--- src/rtl/i2c_slave_fifo_pkg.sv ---
// i2c_slave_fifo_pkg
//   Shared constants and helpers for the I2C slave data buffer.
//   I2C_DATA_W   : byte width used on both the RX and TX paths.
//   fifo_ptr_w() : pointer width for a FIFO of a given depth. The pointer
//                  carries one extra wrap bit above the address bits.
package i2c_slave_fifo_pkg;

  localparam int I2C_DATA_W = 8;

  function automatic int fifo_ptr_w(input int depth);
    return $clog2(depth) + 1;
  endfunction

endpackage

--- src/rtl/i2c_slave_fifo_if.sv ---
// i2c_slave_fifo_if
//   Bundles every non-clock/reset signal of i2c_slave_fifo.
//   slave  modport : the buffer itself.
//   master modport : slave_fsm + host/register side driving the buffer.
//   slave_fsm side : wr_en_fifo/wr_data/FIFO_FULL (RX push),
//                    rd_en_fifo/rd_data/FIFO_EMPTY (TX pop).
//   host side      : host_rx_rd/host_rx_data/host_rx_empty/host_rx_level,
//                    rx_almost_full, host_tx_wr/host_tx_data/host_tx_full/
//                    host_tx_level, fifo_flush, flag_clr, rx_overflow,
//                    tx_underflow.
//
// Handshake: a push request (wr_en_fifo / host_tx_wr) is accepted at a rising
// edge only when the matching full flag is low at that edge; a pop request
// (rd_en_fifo / host_rx_rd) is accepted only when the matching empty flag is
// low. The request itself is the valid, the inverted full/empty is the ready,
// and a request with ready low is dropped (not held) by the buffer.
interface i2c_slave_fifo_if #(
  parameter int DATA_W = i2c_slave_fifo_pkg::I2C_DATA_W,
  parameter int DEPTH  = 8
);
  localparam int LW = i2c_slave_fifo_pkg::fifo_ptr_w(DEPTH);

  logic              wr_en_fifo;
  logic [DATA_W-1:0] wr_data;
  logic              FIFO_FULL;
  logic              rd_en_fifo;
  logic [DATA_W-1:0] rd_data;
  logic              FIFO_EMPTY;
  logic              host_rx_rd;
  logic [DATA_W-1:0] host_rx_data;
  logic              host_rx_empty;
  logic [LW-1:0]     host_rx_level;
  logic              rx_almost_full;
  logic              host_tx_wr;
  logic [DATA_W-1:0] host_tx_data;
  logic              host_tx_full;
  logic [LW-1:0]     host_tx_level;
  logic              fifo_flush;
  logic              flag_clr;
  logic              rx_overflow;
  logic              tx_underflow;

  modport slave (
    input  wr_en_fifo, wr_data, rd_en_fifo, host_rx_rd, host_tx_wr,
           host_tx_data, fifo_flush, flag_clr,
    output FIFO_FULL, rd_data, FIFO_EMPTY, host_rx_data, host_rx_empty,
           host_rx_level, rx_almost_full, host_tx_full, host_tx_level,
           rx_overflow, tx_underflow
  );

  modport master (
    output wr_en_fifo, wr_data, rd_en_fifo, host_rx_rd, host_tx_wr,
           host_tx_data, fifo_flush, flag_clr,
    input  FIFO_FULL, rd_data, FIFO_EMPTY, host_rx_data, host_rx_empty,
           host_rx_level, rx_almost_full, host_tx_full, host_tx_level,
           rx_overflow, tx_underflow
  );

endinterface

--- src/rtl/i2c_slave_fifo_sync_fifo.sv ---
// i2c_slave_fifo_sync_fifo
//   Single-clock first-word-fall-through FIFO used for both buffer paths.
//   clk, rst_n      : clock, synchronous active-low reset
//   flush           : return to empty at next edge, ignoring push/pop
//   push, push_data : write request and data
//   pop             : read request (head advances)
//   head_data       : current head entry, 0 while empty
//   full, empty     : occupancy flags derived from registered pointers only
//   level           : occupancy 0..DEPTH
//   overflow        : one-cycle pulse, push rejected because full
//   underflow       : one-cycle pulse, pop rejected because empty
module i2c_slave_fifo_sync_fifo
  import i2c_slave_fifo_pkg::*;
#(
  parameter int DATA_W = I2C_DATA_W,
  parameter int DEPTH  = 8
) (
  input  logic              clk,
  input  logic              rst_n,
  input  logic              flush,
  input  logic              push,
  input  logic [DATA_W-1:0] push_data,
  input  logic              pop,
  output logic [DATA_W-1:0] head_data,
  output logic              full,
  output logic              empty,
  output logic [fifo_ptr_w(DEPTH)-1:0] level,
  output logic              overflow,
  output logic              underflow
);

  localparam int PW = fifo_ptr_w(DEPTH);
  localparam int AW = PW - 1;

  logic [PW-1:0]     wr_ptr_q, wr_ptr_d;
  logic [PW-1:0]     rd_ptr_q, rd_ptr_d;
  logic [DATA_W-1:0] mem_q [DEPTH];
  logic              push_ok;
  logic              pop_ok;

  // Same address with differing wrap bits means the writer is a full lap ahead.
  assign full  = (wr_ptr_q[AW-1:0] == rd_ptr_q[AW-1:0]) &&
                 (wr_ptr_q[AW] != rd_ptr_q[AW]);
  assign empty = (wr_ptr_q == rd_ptr_q);
  // Modulo-2*DEPTH difference yields 0..DEPTH directly.
  assign level = wr_ptr_q - rd_ptr_q;

  assign push_ok   = push && !full && !flush;
  assign pop_ok    = pop && !empty && !flush;
  assign overflow  = push && full && !flush;
  assign underflow = pop && empty && !flush;

  assign head_data = empty ? '0 : mem_q[rd_ptr_q[AW-1:0]];

  always_comb begin
    wr_ptr_d = wr_ptr_q;
    rd_ptr_d = rd_ptr_q;
    if (flush) begin
      wr_ptr_d = '0;
      rd_ptr_d = '0;
    end else begin
      if (push_ok) wr_ptr_d = wr_ptr_q + PW'(1);
      if (pop_ok)  rd_ptr_d = rd_ptr_q + PW'(1);
    end
  end

  always_ff @(posedge clk) begin
    if (!rst_n) begin
      wr_ptr_q <= '0;
      rd_ptr_q <= '0;
    end else begin
      wr_ptr_q <= wr_ptr_d;
      rd_ptr_q <= rd_ptr_d;
    end
  end

  // Storage is intentionally not reset; empty masks stale contents.
  always_ff @(posedge clk) begin
    if (rst_n && push_ok) mem_q[wr_ptr_q[AW-1:0]] <= push_data;
  end

endmodule

--- src/rtl/i2c_slave_fifo.sv ---
// i2c_slave_fifo
//   Data buffer between slave_fsm and the host/register side.
//   RX path: bytes received by slave_fsm are queued for the host.
//   TX path: host-queued bytes are fed to slave_fsm during master reads.
//   Parameters: DATA_W (byte width), DEPTH (entries per path, power of 2,
//   >= 2), AF_THRESH (rx_almost_full when RX level >= AF_THRESH).
//   Ports:
//     clk_t : system clock, rising edge
//     rstn  : synchronous reset, active-low (wins over fifo_flush)
//     bus   : i2c_slave_fifo_if.slave, see the interface for signal roles
module i2c_slave_fifo
  import i2c_slave_fifo_pkg::*;
#(
  parameter int DATA_W    = I2C_DATA_W,
  parameter int DEPTH     = 8,
  parameter int AF_THRESH = 6
) (
  input  logic clk_t,
  input  logic rstn,
  i2c_slave_fifo_if.slave bus
);

  localparam int LW = fifo_ptr_w(DEPTH);
  localparam logic [LW-1:0] AF_LEVEL = LW'(AF_THRESH);

  logic          rx_full, rx_empty, rx_ovf_pulse, rx_unused_unf;
  logic          tx_full, tx_empty, tx_unf_pulse, tx_unused_ovf;
  logic [LW-1:0] rx_level, tx_level;
  logic          rx_overflow_q, rx_overflow_d;
  logic          tx_underflow_q, tx_underflow_d;

  i2c_slave_fifo_sync_fifo #(.DATA_W(DATA_W), .DEPTH(DEPTH)) u_rx_fifo (
    .clk       (clk_t),
    .rst_n     (rstn),
    .flush     (bus.fifo_flush),
    .push      (bus.wr_en_fifo),
    .push_data (bus.wr_data),
    .pop       (bus.host_rx_rd),
    .head_data (bus.host_rx_data),
    .full      (rx_full),
    .empty     (rx_empty),
    .level     (rx_level),
    .overflow  (rx_ovf_pulse),
    .underflow (rx_unused_unf)
  );

  i2c_slave_fifo_sync_fifo #(.DATA_W(DATA_W), .DEPTH(DEPTH)) u_tx_fifo (
    .clk       (clk_t),
    .rst_n     (rstn),
    .flush     (bus.fifo_flush),
    .push      (bus.host_tx_wr),
    .push_data (bus.host_tx_data),
    .pop       (bus.rd_en_fifo),
    .head_data (bus.rd_data),
    .full      (tx_full),
    .empty     (tx_empty),
    .level     (tx_level),
    .overflow  (tx_unused_ovf),
    .underflow (tx_unf_pulse)
  );

  // Host RX underflow and host TX overflow are deliberately not reported.
  logic unused_pulses;
  assign unused_pulses = &{1'b0, rx_unused_unf, tx_unused_ovf};

  assign bus.FIFO_FULL      = rx_full;
  assign bus.host_rx_empty  = rx_empty;
  assign bus.host_rx_level  = rx_level;
  assign bus.rx_almost_full = (rx_level >= AF_LEVEL);
  assign bus.FIFO_EMPTY     = tx_empty;
  assign bus.host_tx_full   = tx_full;
  assign bus.host_tx_level  = tx_level;
  assign bus.rx_overflow    = rx_overflow_q;
  assign bus.tx_underflow   = tx_underflow_q;

  // A new error event wins over a clear arriving in the same cycle.
  always_comb begin
    rx_overflow_d  = rx_overflow_q;
    tx_underflow_d = tx_underflow_q;
    if (bus.flag_clr) begin
      rx_overflow_d  = 1'b0;
      tx_underflow_d = 1'b0;
    end
    if (rx_ovf_pulse) rx_overflow_d  = 1'b1;
    if (tx_unf_pulse) tx_underflow_d = 1'b1;
  end

  always_ff @(posedge clk_t) begin
    if (!rstn) begin
      rx_overflow_q  <= 1'b0;
      tx_underflow_q <= 1'b0;
    end else begin
      rx_overflow_q  <= rx_overflow_d;
      tx_underflow_q <= tx_underflow_d;
    end
  end

endmodule
--- src/flat_wrapper.sv ---
// flat-port wrapper written by rule: the top's interface ports become plain ports
module i2c_slave_fifo_flat import i2c_slave_fifo_pkg::*;
#(
  parameter int DATA_W    = I2C_DATA_W,
  parameter int DEPTH     = 8,
  parameter int AF_THRESH = 6
)
  (clk_t, rstn, bus_wr_en_fifo, bus_wr_data, bus_rd_en_fifo, bus_host_rx_rd, bus_host_tx_wr, bus_host_tx_data, bus_fifo_flush, bus_flag_clr, bus_FIFO_FULL, bus_rd_data, bus_FIFO_EMPTY, bus_host_rx_data, bus_host_rx_empty, bus_host_rx_level, bus_rx_almost_full, bus_host_tx_full, bus_host_tx_level, bus_rx_overflow, bus_tx_underflow);
  i2c_slave_fifo_if #(.DATA_W(DATA_W), .DEPTH(DEPTH)) bus_i ();
  input  logic clk_t;
  input  logic rstn;
  input wire logic [$bits(bus_i.wr_en_fifo)-1:0] bus_wr_en_fifo;
  input wire logic [$bits(bus_i.wr_data)-1:0] bus_wr_data;
  input wire logic [$bits(bus_i.rd_en_fifo)-1:0] bus_rd_en_fifo;
  input wire logic [$bits(bus_i.host_rx_rd)-1:0] bus_host_rx_rd;
  input wire logic [$bits(bus_i.host_tx_wr)-1:0] bus_host_tx_wr;
  input wire logic [$bits(bus_i.host_tx_data)-1:0] bus_host_tx_data;
  input wire logic [$bits(bus_i.fifo_flush)-1:0] bus_fifo_flush;
  input wire logic [$bits(bus_i.flag_clr)-1:0] bus_flag_clr;
  output wire logic [$bits(bus_i.FIFO_FULL)-1:0] bus_FIFO_FULL;
  output wire logic [$bits(bus_i.rd_data)-1:0] bus_rd_data;
  output wire logic [$bits(bus_i.FIFO_EMPTY)-1:0] bus_FIFO_EMPTY;
  output wire logic [$bits(bus_i.host_rx_data)-1:0] bus_host_rx_data;
  output wire logic [$bits(bus_i.host_rx_empty)-1:0] bus_host_rx_empty;
  output wire logic [$bits(bus_i.host_rx_level)-1:0] bus_host_rx_level;
  output wire logic [$bits(bus_i.rx_almost_full)-1:0] bus_rx_almost_full;
  output wire logic [$bits(bus_i.host_tx_full)-1:0] bus_host_tx_full;
  output wire logic [$bits(bus_i.host_tx_level)-1:0] bus_host_tx_level;
  output wire logic [$bits(bus_i.rx_overflow)-1:0] bus_rx_overflow;
  output wire logic [$bits(bus_i.tx_underflow)-1:0] bus_tx_underflow;
  assign bus_i.wr_en_fifo = bus_wr_en_fifo;
  assign bus_i.wr_data = bus_wr_data;
  assign bus_i.rd_en_fifo = bus_rd_en_fifo;
  assign bus_i.host_rx_rd = bus_host_rx_rd;
  assign bus_i.host_tx_wr = bus_host_tx_wr;
  assign bus_i.host_tx_data = bus_host_tx_data;
  assign bus_i.fifo_flush = bus_fifo_flush;
  assign bus_i.flag_clr = bus_flag_clr;
  assign bus_FIFO_FULL = bus_i.FIFO_FULL;
  assign bus_rd_data = bus_i.rd_data;
  assign bus_FIFO_EMPTY = bus_i.FIFO_EMPTY;
  assign bus_host_rx_data = bus_i.host_rx_data;
  assign bus_host_rx_empty = bus_i.host_rx_empty;
  assign bus_host_rx_level = bus_i.host_rx_level;
  assign bus_rx_almost_full = bus_i.rx_almost_full;
  assign bus_host_tx_full = bus_i.host_tx_full;
  assign bus_host_tx_level = bus_i.host_tx_level;
  assign bus_rx_overflow = bus_i.rx_overflow;
  assign bus_tx_underflow = bus_i.tx_underflow;
  i2c_slave_fifo #(.DATA_W(DATA_W), .DEPTH(DEPTH), .AF_THRESH(AF_THRESH)) u_core (.clk_t(clk_t), .rstn(rstn), .bus(bus_i));
endmodule
--- config.mk ---
export PLATFORM = ihp-sg13g2
export DESIGN_NAME = i2c_slave_fifo_flat
export DESIGN_NICKNAME = d
export VERILOG_FILES = /design/src/rtl/i2c_slave_fifo_pkg.sv /design/src/rtl/i2c_slave_fifo_if.sv /design/src/rtl/i2c_slave_fifo_sync_fifo.sv /design/src/rtl/i2c_slave_fifo.sv /design/src/flat_wrapper.sv
export SDC_FILE = /design/constraint.sdc
export NUM_CORES = 1
export LEC_CHECK = 0
export BUFFER_PORTS_ARGS = -buffer_cell sg13g2_buf_2
export CORE_MARGIN = 24
export CORE_UTILIZATION = 25
export CTS_BUF_LIST = sg13g2_buf_8
export CTS_CLUSTER_DIAMETER = 150
export DETAILED_ROUTE_END_ITERATION = 6
export MAX_ROUTING_LAYER = Metal4
export PLACE_DENSITY = 0.54
export SLEW_MARGIN = 25
export SYNTH_ARGS = -nofsm -noshare
export SYNTH_HDL_FRONTEND = slang
export SYNTH_HIERARCHICAL = 1
export SYNTH_SLANG_ARGS = --single-unit
--- constraint.sdc ---
create_clock -name clk_t -period 1.4 [get_ports clk_t]
set_input_delay 0.42 -clock clk_t [delete_from_list [all_inputs] [get_ports clk_t]]
set_output_delay 0.42 -clock clk_t [all_outputs]
set_load 0.01 [all_outputs]
# Word level (Yosys, flattened, before mapping)
# Memories as Yosys holds them, arrays and structs flattened. A register that Yosys moved wholly into a read port is not among the register bits.
# Index checks and enable logic that the tools add are counted.
# W data, S select, Z words.
dict set report totals {
  out_inout_bits 31
  ram_bits 128
  regBits 18
  mem_count 2
}
# memory words width rd rd_ports_with_merged_regs wr line
set mem_list {}
lappend mem_list {u_core.u_rx_fifo.mem_q 8 8 1 1 1 i2c_slave_fifo_sync_fifo.sv:37} ;# logic [DATA_W-1:0] mem_q [DEPTH];
lappend mem_list {u_core.u_tx_fifo.mem_q 8 8 1 1 1 i2c_slave_fifo_sync_fifo.sv:37}
dict set report op_classes {
  bitwise 1
  n_lt_le_gt_ge 1
  n_reduce_logical 24
  n_addsub 6
  mux 13
  eq_ne 6
}
# operator count
set op_table {}
lappend op_table {{$add A4 B1 Y4 const B} 4}
lappend op_table {{$logic_and A1 B1 Y1} 16}
lappend op_table {{$mux W8} 2}
lappend op_table {{$mux W3} 4}
lappend op_table {{$eq A4 B4 Y1} 2}
lappend op_table {{$sub A4 B4 Y4} 2}
lappend op_table {{$mux W1} 7}
lappend op_table {{$eq A3 B3 Y1} 2}
lappend op_table {{$logic_not A1 Y1} 5}
lappend op_table {{$ge A4 B3 Y1 const B} 1}
lappend op_table {{$reduce_bool A2 Y1} 2}
lappend op_table {{$ne A1 B1 Y1} 2}
lappend op_table {{$reduce_or A2 Y1} 1}
lappend op_table {{$not A1 Y1} 1}

# Depth between registers and ports, before layout
# Gate-level depths: netlist (run 1).
dict set report logic_depth {
  depth_word 8
  ltp_mapped 9
}

# Cells and area by module
# Netlist (run 1), hierarchy kept.
# module n_inst cells_per_inst seq_area_each_um2 area_each_um2
set modules_own_cells {}
lappend modules_own_cells {i2c_slave_fifo_sync_fifo 2 268 3674.2 6606.2}
lappend modules_own_cells {i2c_slave_fifo 1 11 98.0 170.6}

# Worst setup path after synthesis (run 1)
# OpenSTA, ideal clock, no wires.
dict set report synth_path {
  path_kind {reg-to-output}
  startpoint {register u_core.u_rx_fifo.wr_ptr_q[0]}
  endpoint {output bus_rx_almost_full}
  stages_incl_launch_ff 8
  t_arrival_ns 0.971
  n_path_buf 1
  t_required_ns 0.980
  path_slack_ns 0.009
  path_cell_list {dfrbpq_1 buf_2 nand2b_1 o21ai_1 a21oi_1 nor2_1 xnor2_1 a21o_1}
}
dict set report synth_between {
  elab_chain_cells 2
}
# item line
set synth_lines {}
lappend synth_lines {{from (decl)} i2c_slave_fifo_sync_fifo.sv:35} ;# logic [PW-1:0] wr_ptr_q, wr_ptr_d;
lappend synth_lines {{from (signal assigned)} i2c_slave_fifo_sync_fifo.sv:72} ;# wr_ptr_q <= wr_ptr_d;
lappend synth_lines {{$sub A4 B4 Y4} i2c_slave_fifo_sync_fifo.sv:46} ;# assign level = wr_ptr_q - rd_ptr_q;
lappend synth_lines {{net bus_host_rx_level[3]} flat_wrapper.sv:25} ;# output wire logic [$bits(bus_i.host_rx_level)-1:0] bus_host_rx_level;
lappend synth_lines {{$ge A4 B3 Y1} i2c_slave_fifo.sv:69} ;# assign bus.rx_almost_full = (rx_level >= AF_LEVEL);
lappend synth_lines {{to (decl)} flat_wrapper.sv:26} ;# output wire logic [$bits(bus_i.rx_almost_full)-1:0] bus_rx_almost_full;
# The timed path passes the listed nets, and every way through them passes these cells.

# Worst setup path after layout (run 1)
dict set report layout_path {
  startpoint {register u_core.u_tx_fifo.wr_ptr_q[0]}
  endpoint {output bus_host_tx_level[3]}
}
dict set report layout_between {
  elab_chain_cells 1
}
# item line
set layout_lines {}
lappend layout_lines {{from (decl)} i2c_slave_fifo_sync_fifo.sv:35}
lappend layout_lines {{from (signal assigned)} i2c_slave_fifo_sync_fifo.sv:72}
lappend layout_lines {{$sub A4 B4 Y4} i2c_slave_fifo_sync_fifo.sv:46}
lappend layout_lines {{to (decl)} flat_wrapper.sv:28} ;# output wire logic [$bits(bus_i.host_tx_level)-1:0] bus_host_tx_level;
# Every way passes these cells.

==> results of run 1 <==
==> sequential cells by signal, indices dropped and copies added (netlist names), named ones only <==
| register | cells |
|---|---|
| u_core/u_tx_fifo/mem_q | 64 |
| u_core/u_rx_fifo/wr_ptr_q | 4 |
| u_core/u_tx_fifo/wr_ptr_q | 4 |
| u_core/bus.tx_underflow | 1 |
| u_core/u_rx_fifo/rd_ptr_q | 4 |
| u_core/bus.rx_overflow | 1 |
| u_core/u_tx_fifo/rd_ptr_q | 4 |
| u_core/u_rx_fifo/mem_q | 64 |
==> cell usage in the layout (no fill, tap or decap), drive strengths merged <==
master	count
tiehi	152
nand3	10
nand2b	26
nand3b	2
mux2	128
mux4	32
inv	17
or4	2
buf	203
nor2b	12
nor3	10
and2	4
o21ai	6
nor4	2
nand4	14
xnor2	10
nor2	24
dfrbpq	152
a21oi	26
xor2	18
or3	2
a21o	1
nand2	18
==> final cells by class <==
class	instances	area, µm²
tie cells	152	1103
clock inverters	8	43.55
clock buffers	49	1156
fillers	3323	35190
repair buffers	154	1811
inverters	9	74.39
multi-input cells	347	5514
flip-flops and latches	152	7470
==> routing by layer <==
layer,vias to the layer above,share of wire [%],track usage (%)
Metal1,2619,-,-
Metal2,2053,56,9.739
Metal3,8,44,6.876
Metal4,0,0.063,0
Metal5,-,0,-
==> worst min-delay path: stages, from the launching register on <==
cell	delay, ns
dfrbpq_1	0.18
nand2b_1	0.04
a21oi_1	0.05
==> power by group through the flow <==
stage	clock network, W	registers (W)	logic [W]
CTS	0.00404	0.00618	0.000476
global placement	0	0.00622	0.000446
floorplan	0	0.00620	0.000314
detailed placement	0	0.00622	0.000447
finish	0.00397	0.00617	0.000492
global route	0.00426	0.00619	0.000545
==> how the worst max path moves through the flow <==
stage                                       from                    to  slack [ns]  depth (start not counted)
floorplan           u_core/u_rx_fifo/wr_ptr_q[0]    bus_rx_almost_full       0.009                          7
global placement    u_core/u_tx_fifo/wr_ptr_q[0]  bus_host_tx_level[3]       -0.13                          7
detailed placement  u_core/u_tx_fifo/wr_ptr_q[0]  bus_host_tx_level[3]       -0.07                          7
CTS                 u_core/u_tx_fifo/wr_ptr_q[0]  bus_host_tx_level[3]       -0.28                          7
global route        u_core/u_tx_fifo/wr_ptr_q[0]  bus_host_tx_level[3]       -0.42                          7
finish              u_core/u_tx_fifo/wr_ptr_q[0]  bus_host_tx_level[3]       -0.31                          7
==> metrics by stage <==
stage	TNS, ns	util (%)	power, W
after floorplan	0	-	0.006513
after CTS	-6.668	32.44	0.01069
after global routing	-16.55	32.79	0.01099
after detailed placement	-0.3183	29.18	0.006670
final	-6.944	32.79	0.01063
after global placement	-0.3911	29.18	0.006669
==> repair_timing <==
item | CTS | global route
setup endpoints to repair | 27 | 158
endpoints found under the hold margin | 0 | 0
hold buffers | 0 | 0
setup buffers | 31 | 11
pin swaps | 14 | 13
resized for setup | 52 | 27
==> impl_metrics.toml, run 1 <==
[run_status]
outcome = "complete, but fails checks"
violations = "max-fanout violations, negative setup slack"

[cts]
path_clk_slew_ns = 0.03
clkLatencyLatePin_ns = 0.30
cts_made_buffers = 49
cts_buffer_depth = 3
cts-root-buf = "buf_8"
cts_tree = "done"
cts-htree-levels = 5
clock_sinks = 152

[global_routing]
grt_usage_pct = 5.646
grt_pass1_vias = 5238
grt_max_degree = 17
grt_overflow = 0
antenna_found_initial = 0
grt_pass1_wl_um = 36520

[synth]
synthCells = 545
netlist_area_um2 = 13360
postSynthAreaPerCell_um2 = 24.52
yosys_warnings = 6

[floorplanning]
num_io_pins = 55
tapCellCount = 0
die_area_um2 = 77960
start_util_pct = 25.52
die_x_um = 279.2
core_um2 = 52360
num_rows = 60
die_y_um = 279.2

[min_path]
hp-class = "reg2reg"
min_path_cells = 2
whs_endpoint = "u_core/bus.rx_overflow"
hold_start = "u_core/bus.rx_overflow"

[sta]
finalHoldViolCount = 0
slew_headroom_pct = 90.95
drv_slew = 0
tightest_slew_ns = 0.2268
rsz0062_at_grt = "yes"
drv_fanout = 1
skew_ns = 0.006642
fin_crit_sh_pct = 122.4
finalHoldWorstSlack_ns = 0.3049
worst_slack_ns = -0.3141
fmax_mhz = 583.4
period_needed_ns = 1.714
setup_viol = 95

[setup_path]
critical_path_buf_inv_count = 2
crit_path_max_incr_delay_ns = 0.19
r2r_cells = 10
setup.worst_path.start_class = "flop"
cp_cell_sequence = "buf_8 -> nand2b_1 -> o21ai_1 -> a21oi_1 -> nor2_2 -> xnor2_1 -> buf_2"
worstPathRequired_ns = 0.98
critical-path-top-delay-family = "compound AO/OA/AOI/OAI gates"
worst_r2r_startpoint = "u_core/u_rx_fifo/wr_ptr_q[1]"
arrival_ns = 1.29
crit_slowest_cell = "dfrbpq_2"
crit_type = "reg2out"
crit_fanout = 3
rrSetupSlack_ns = -0.07
crit_path_end_kind = "primary output"
r2r_end = "u_core/u_rx_fifo/mem_q[3][2]"

[flow_run]
max_cap_viol_count = 0

[power]
power_frac_comb_pct = 4.6
irDropWorstVdd_uv = 15170
swShare_pct = 15.71
p_leak_nw = 2312
sequentialPowerShare_pct = 58.1
pwr-share-clk_pct = 37.3
intPower_w = 0.008961
p_sw_w = 0.001670
power.density_nw_per_um2 = 619.3

[place]
placed_area_um2 = 15280
io_buffers = 54
gp_congestion = 0.5775
placedCellCount = 788
dp_hpwl_um = 17020
post-place-ws_ns = -0.07241

[layout]
final_cell_count_no_fill = 871
drive_gt1_share_pct = 22.04
finalInstanceArea_um2 = 17170
area_growth_pct = 28.48
num_antenna_cells = 0
nets = 889

[drt]
drc = 0
drt-initial-drc-count = 140
routed_wl_um = 23770
wl_metal4_um = 15
first_pass_iters = 4
wl_per_cell_um = 27.29
num_vias = 4680
ant_nets = 0
wl_metal2_um = 13200
vias_per_cell = 5.373
dr_wl_metal3_um = 10550
No activity file was read; power rests on OpenSTA's default activity.
==> run 2, diff against run 1 <==
- CTS_BUF_LIST: sg13g2_buf_8 -> default
- SETUP_SLACK_MARGIN: default -> 0.05
==> impl_metrics.toml, run 2 (synthesis gave the netlist of run 1 again) <==
[run_status]
outcome = "complete, but fails checks"
violations = "max-fanout violations, negative setup slack"

[global_routing]
grt_pass1_wl_um = 37540
antenna_found_initial = 0
grt_overflow = 0
grt_usage_pct = 5.868
grt_pass1_vias = 5333
grt_max_degree = 17

[cts]
clkLatencyLatePin_ns = 0.37
cts-root-buf = "buf_8"
path_clk_slew_ns = 0.03
cts-htree-levels = 5
cts_buffer_depth = 3
hold_buffers = 0
clock_sinks = 152
cts_tree = "done"
cts_made_buffers = 49

[layout]
area_growth_pct = 32.09
drive_gt1_share_pct = 23.00
num_antenna_cells = 0
n_fill_cell = 3303
final_cell_mix = "tiehi (152), dfrbpq_1 (137), mux2_1 (128)"
regArea_um2 = 7474
nets = 892
multi_input_area_um2 = 5525
layout_commonest_cell = "tiehi"

[sta]
worst_slack_ns = -0.3190
tightest_slew_ns = 0.2455
fmax_mhz = 581.7
setup_viol = 87
fin_crit_sh_pct = 122.8
finalHoldViolCount = 0
slew_headroom_pct = 90.21
drv_slew = 0
rsz0062_at_grt = "yes"
period_needed_ns = 1.719
finalHoldWorstSlack_ns = 0.2544
skew_ns = 0.007429
drv_fanout = 1

[setup_path]
critical-path-top-delay-family = "compound AO/OA/AOI/OAI gates"
crit_path_end_kind = "primary output"
crit_fanout = 3
setup.worst_path.start_class = "flop"
critical_path_buf_inv_count = 2
arrival_ns = 1.30
worst_r2r_startpoint = "u_core/u_rx_fifo/wr_ptr_q[1]"
crit_path_max_incr_delay_ns = 0.19
worstPathRequired_ns = 0.98
crit_start = "u_core/u_tx_fifo/wr_ptr_q[0]"
crit_type = "reg2out"
cp_cell_sequence = "buf_8 -> nand2b_1 -> o21ai_1 -> a21oi_1 -> nor2_2 -> xnor2_1 -> buf_2"
crit_slowest_cell = "dfrbpq_2"

[power]
irDropWorstVdd_uv = 6723
design_power_total_w = 0.01163
intPower_w = 0.009790
sequentialPowerShare_pct = 53.1
power_frac_comb_pct = 4.3
power.density_nw_per_um2 = 658.9
swShare_pct = 15.82
pwr-share-clk_pct = 42.7
p_leak_nw = 2292
p_sw_w = 0.001840

[floorplanning]
die_y_um = 279.2
core_um2 = 52360
die_x_um = 279.2
num_io_pins = 55
start_util_pct = 25.52
num_rows = 60
die_area_um2 = 77960
tapCellCount = 0

[place]
dp_hpwl_um = 17340
io_buffers = 54
gp_congestion = 0.5786

[drt]
vias_per_cell = 5.457
routed_wl_um = 24630
wl_metal4_um = 49
num_vias = 4769
ant_nets = 0
drc = 0
wl_metal2_um = 13400
wl_per_cell_um = 28.18
first_pass_iters = 4
drt-initial-drc-count = 153
dr_wl_metal3_um = 11170

[flow_run]
max_cap_viol_count = 0

[min_path]
hp-class = "in2reg"
hold_start = "bus_flag_clr"
run 2: worst reg2reg max path, stage by stage (launching register included):
cell      delay (ns)
dfrbpq_2        0.20
xor2_1          0.19
buf_1           0.12
or4_1           0.15
inv_8           0.04
buf_8           0.07
buf_8           0.07
nor2_2          0.05
nand4_1         0.18
buf_8           0.15
mux2_1          0.14
run 2: final timing paths:
path / endpoint / slack (ns) / depth (start not counted)
setup / recovery: bus_host_tx_level[3] / -0.32 / 7
setup reg to reg: u_core/u_rx_fifo/mem_q[5][6] / -0.08 / 10
hold reg to reg: u_core/bus.tx_underflow / 0.30 / 2
hold / removal: u_core/bus.rx_overflow / 0.25 / 3
run 2: area by class of cell:
| type | instances | share of cell area, % |
|---|---|---|
| tie cells | 152 | 6.249 |
| inverters | 9 | 0.4214 |
| clock buffers | 49 | 8.520 |
| clock inverters | 8 | 0.2467 |
| multi-input cells | 347 | 31.29 |
| flip-flops and latches | 152 | 42.33 |
| repair buffers | 157 | 10.94 |
run 2: power by group through the flow:
stage / Sequential (W) / Combinational [W] / Clock [W]
2_1_floorplan: 0.00620 / 0.000315 / 0
6_report: 0.00617 / 0.000495 / 0.00496
4_1_cts: 0.00618 / 0.000477 / 0.00506
5_1_grt: 0.00619 / 0.000548 / 0.00527
3_5_place_dp: 0.00622 / 0.000447 / 0
3_3_place_gp: 0.00622 / 0.000447 / 0
run 2: routing by layer:
metal	share of wire (%)	global-route usage, %
Metal3	45	7.183
Metal2	54	10.08
Metal5	0	-
Metal4	0.20	0
run 2: what timing repair did:
action | CTS | global route
resized for setup | 62 | 34
setup buffers | 43 | 12
pin swaps | 16 | 15
setup endpoints to repair | 74 | 159
run 2: stage by stage:
step / util, % / setup TNS [ns] / instance area, µm² / worst slack, ns / std cells
detailed placement: 29.20 / -0.3300 / 15290 / -0.05394 / 790
CTS: 33.18 / -9.038 / 17370 / -0.3349 / 867
finish: 33.71 / -8.554 / 17650 / -0.3190 / 874
global route: 33.71 / -18.43 / 17650 / -0.4195 / 874
floorplan: - / 0 / 14470 / 0.04038 / 694
global placement: 29.20 / -0.1310 / 15290 / -0.04981 / 790
==> run 3, diff against run 2 <==
- CTS_BUF_LIST: default -> sg13g2_buf_4
==> impl_metrics.toml, run 3 (synthesis gave the netlist of run 1 again) <==
[run_status]
outcome = "complete, but fails checks"
violations = "max-fanout violations, negative setup slack"

[setup_path]
rrSetupSlack_ns = -0.10
cp_num_cells = 7
critical_path_buf_inv_count = 2
crit_path_end_kind = "primary output"
cp_cell_sequence = "buf_8 -> nand2b_1 -> o21ai_1 -> a21oi_2 -> nor2_2 -> xnor2_1 -> buf_2"
r2r_cells = 11
worstPathRequired_ns = 0.98
worst_r2r_startpoint = "u_core/u_rx_fifo/rd_ptr_q[0]"
arrival_ns = 1.33
crit_fanout = 3
crit_slowest_cell = "o21ai_1"
timing.critical_path.to = "bus_host_tx_level[3]"
crit_type = "reg2out"
crit_path_max_incr_delay_ns = 0.21
r2r_end = "u_core/u_rx_fifo/mem_q[3][3]"
crit_start = "u_core/u_tx_fifo/wr_ptr_q[0]"
critical-path-top-delay-family = "compound AO/OA/AOI/OAI gates"
setup.worst_path.start_class = "flop"

[min_path]
hp-class = "in2reg"

[drt]
vias_per_cell = 5.412
num_vias = 4757
ant_nets = 0
drc = 0
routed_wl_um = 24650
drt-initial-drc-count = 136
wl_per_cell_um = 28.05
first_pass_iters = 4

[global_routing]
grt_max_degree = 17
grt_pass1_wl_um = 37400
grt_pass1_vias = 5328
grt_usage_pct = 5.834
grt_overflow = 0
antenna_found_initial = 0

[power]
sequentialPowerShare_pct = 67.5
intPower_w = 0.007657
swShare_pct = 15.95
irDropWorstVdd_uv = 7222
design_power_total_w = 0.009113
pwr-share-clk_pct = 27.1
p_leak_nw = 2308
power_frac_comb_pct = 5.4
p_sw_w = 0.001453
power.density_nw_per_um2 = 538.5

[sta]
rsz0062_at_grt = "yes"
slew_headroom_pct = 89.65
period_needed_ns = 1.751
fmax_mhz = 571.2
finalHoldViolCount = 0
fin_crit_sh_pct = 125.1
drv_slew = 0
tightest_slew_ns = 0.2595
drv_fanout = 1
worst_slack_ns = -0.3507
skew_ns = 0.007365
setup_viol = 116

[cts]
cts-root-buf = "buf_4"
cts_tree = "done"
clkLatencyLatePin_ns = 0.39
clock_sinks = 152
cts_buffer_depth = 3
cts-htree-levels = 5
path_clk_slew_ns = 0.05
cts_made_buffers = 49

[layout]
nets = 897
fin_util_pct = 32.31
layout_commonest_cell = "tiehi"
drive_gt1_share_pct = 22.98
final_cell_mix = "tiehi (152), dfrbpq_1 (138), mux2_1 (128)"
area_growth_pct = 26.61
num_antenna_cells = 0

[place]
dp_hpwl_um = 17340
io_buffers = 54
gp_congestion = 0.5786

[floorplanning]
die_y_um = 279.2
die_x_um = 279.2
num_rows = 60
start_util_pct = 25.52
num_io_pins = 55
tapCellCount = 0
die_area_um2 = 77960
core_um2 = 52360

[flow_run]
max_cap_viol_count = 0
run 3: changes by cell type in the layout (fill, tap and decap cells not counted), sizes merged:
cell	delta
buf	+5
run 3: how the worst min path moves through the flow:
stage | start | endpoint | slack (ns) | depth (start not counted)
after global routing | bus_flag_clr | u_core/bus.tx_underflow | 0.20 | 3
after global placement | u_core/bus.rx_overflow | u_core/bus.rx_overflow | 0.30 | 2
final | bus_flag_clr | u_core/bus.tx_underflow | 0.24 | 3
after floorplan | u_core/u_rx_fifo/mem_q[6][0] | u_core/u_rx_fifo/mem_q[6][0] | 0.30 | 1
after CTS | bus_flag_clr | u_core/bus.rx_overflow | 0.20 | 3
after detailed placement | u_core/bus.tx_underflow | u_core/bus.tx_underflow | 0.30 | 2
run 3: routing by layer:
layer	wire length (µm)	up-vias	global-route usage [%]	share of wire, %
Metal1	-	2627	-	-
Metal2	13390	2114	9.955	54
Metal3	11190	16	7.192	45
Metal4	70	0	0	0.28
Metal5	0	-	-	0
run 3: final cells by class:
cell class | count | area, µm²
fill | 3378 | 35440
sequential | 152 | 7472
multi-input combinational | 347 | 5538
timing repair buffer | 162 | 1980
tie | 152 | 1103
clock buffer | 49 | 711.2
inverter | 9 | 74.39
clock inverter | 8 | 43.55
run 3: power by group through the flow:
stage | Sequential [W] | Clock, W | Combinational (W)
after floorplan | 0.00620 | 0 | 0.000315
after global placement | 0.00622 | 0 | 0.000447
after detailed placement | 0.00622 | 0 | 0.000447
after CTS | 0.00615 | 0.00255 | 0.000480
after global routing | 0.00616 | 0.00275 | 0.000546
final | 0.00615 | 0.00247 | 0.000493
run 3: worst reg2reg max path, stage delays in order, from the launching register on:
cell and delay, ns:
dfrbpq_2 0.20, buf_2 0.08, xor2_1 0.14, buf_1 0.11, or4_1 0.15, inv_8 0.04
buf_8 0.07, buf_8 0.07, nor3_2 0.09, nand4_1 0.15, buf_8 0.14, mux2_1 0.14
run 3: through the flow:
stage                     std cells  instance area, µm²  setup TNS [ns]  setup WS (ns)  hold slack [ns]
after floorplan                 694               14470               0        0.04038           0.2988
after global placement          790               15290         -0.1310       -0.04981           0.2957
after detailed placement        790               15290         -0.3300       -0.05394           0.2995
after CTS                       870               16650          -10.58        -0.3428           0.2025
after global routing            879               16920          -24.73        -0.4745           0.2046
final                           879               16920          -11.97        -0.3507           0.2423
run 3: repair_timing:
item                       in CTS  in global routing
hold buffers                    0                  0
gates resized for setup        70                 30
setup buffers                  37                 15
setup endpoints to repair      78                164
pin swaps                      17                 14
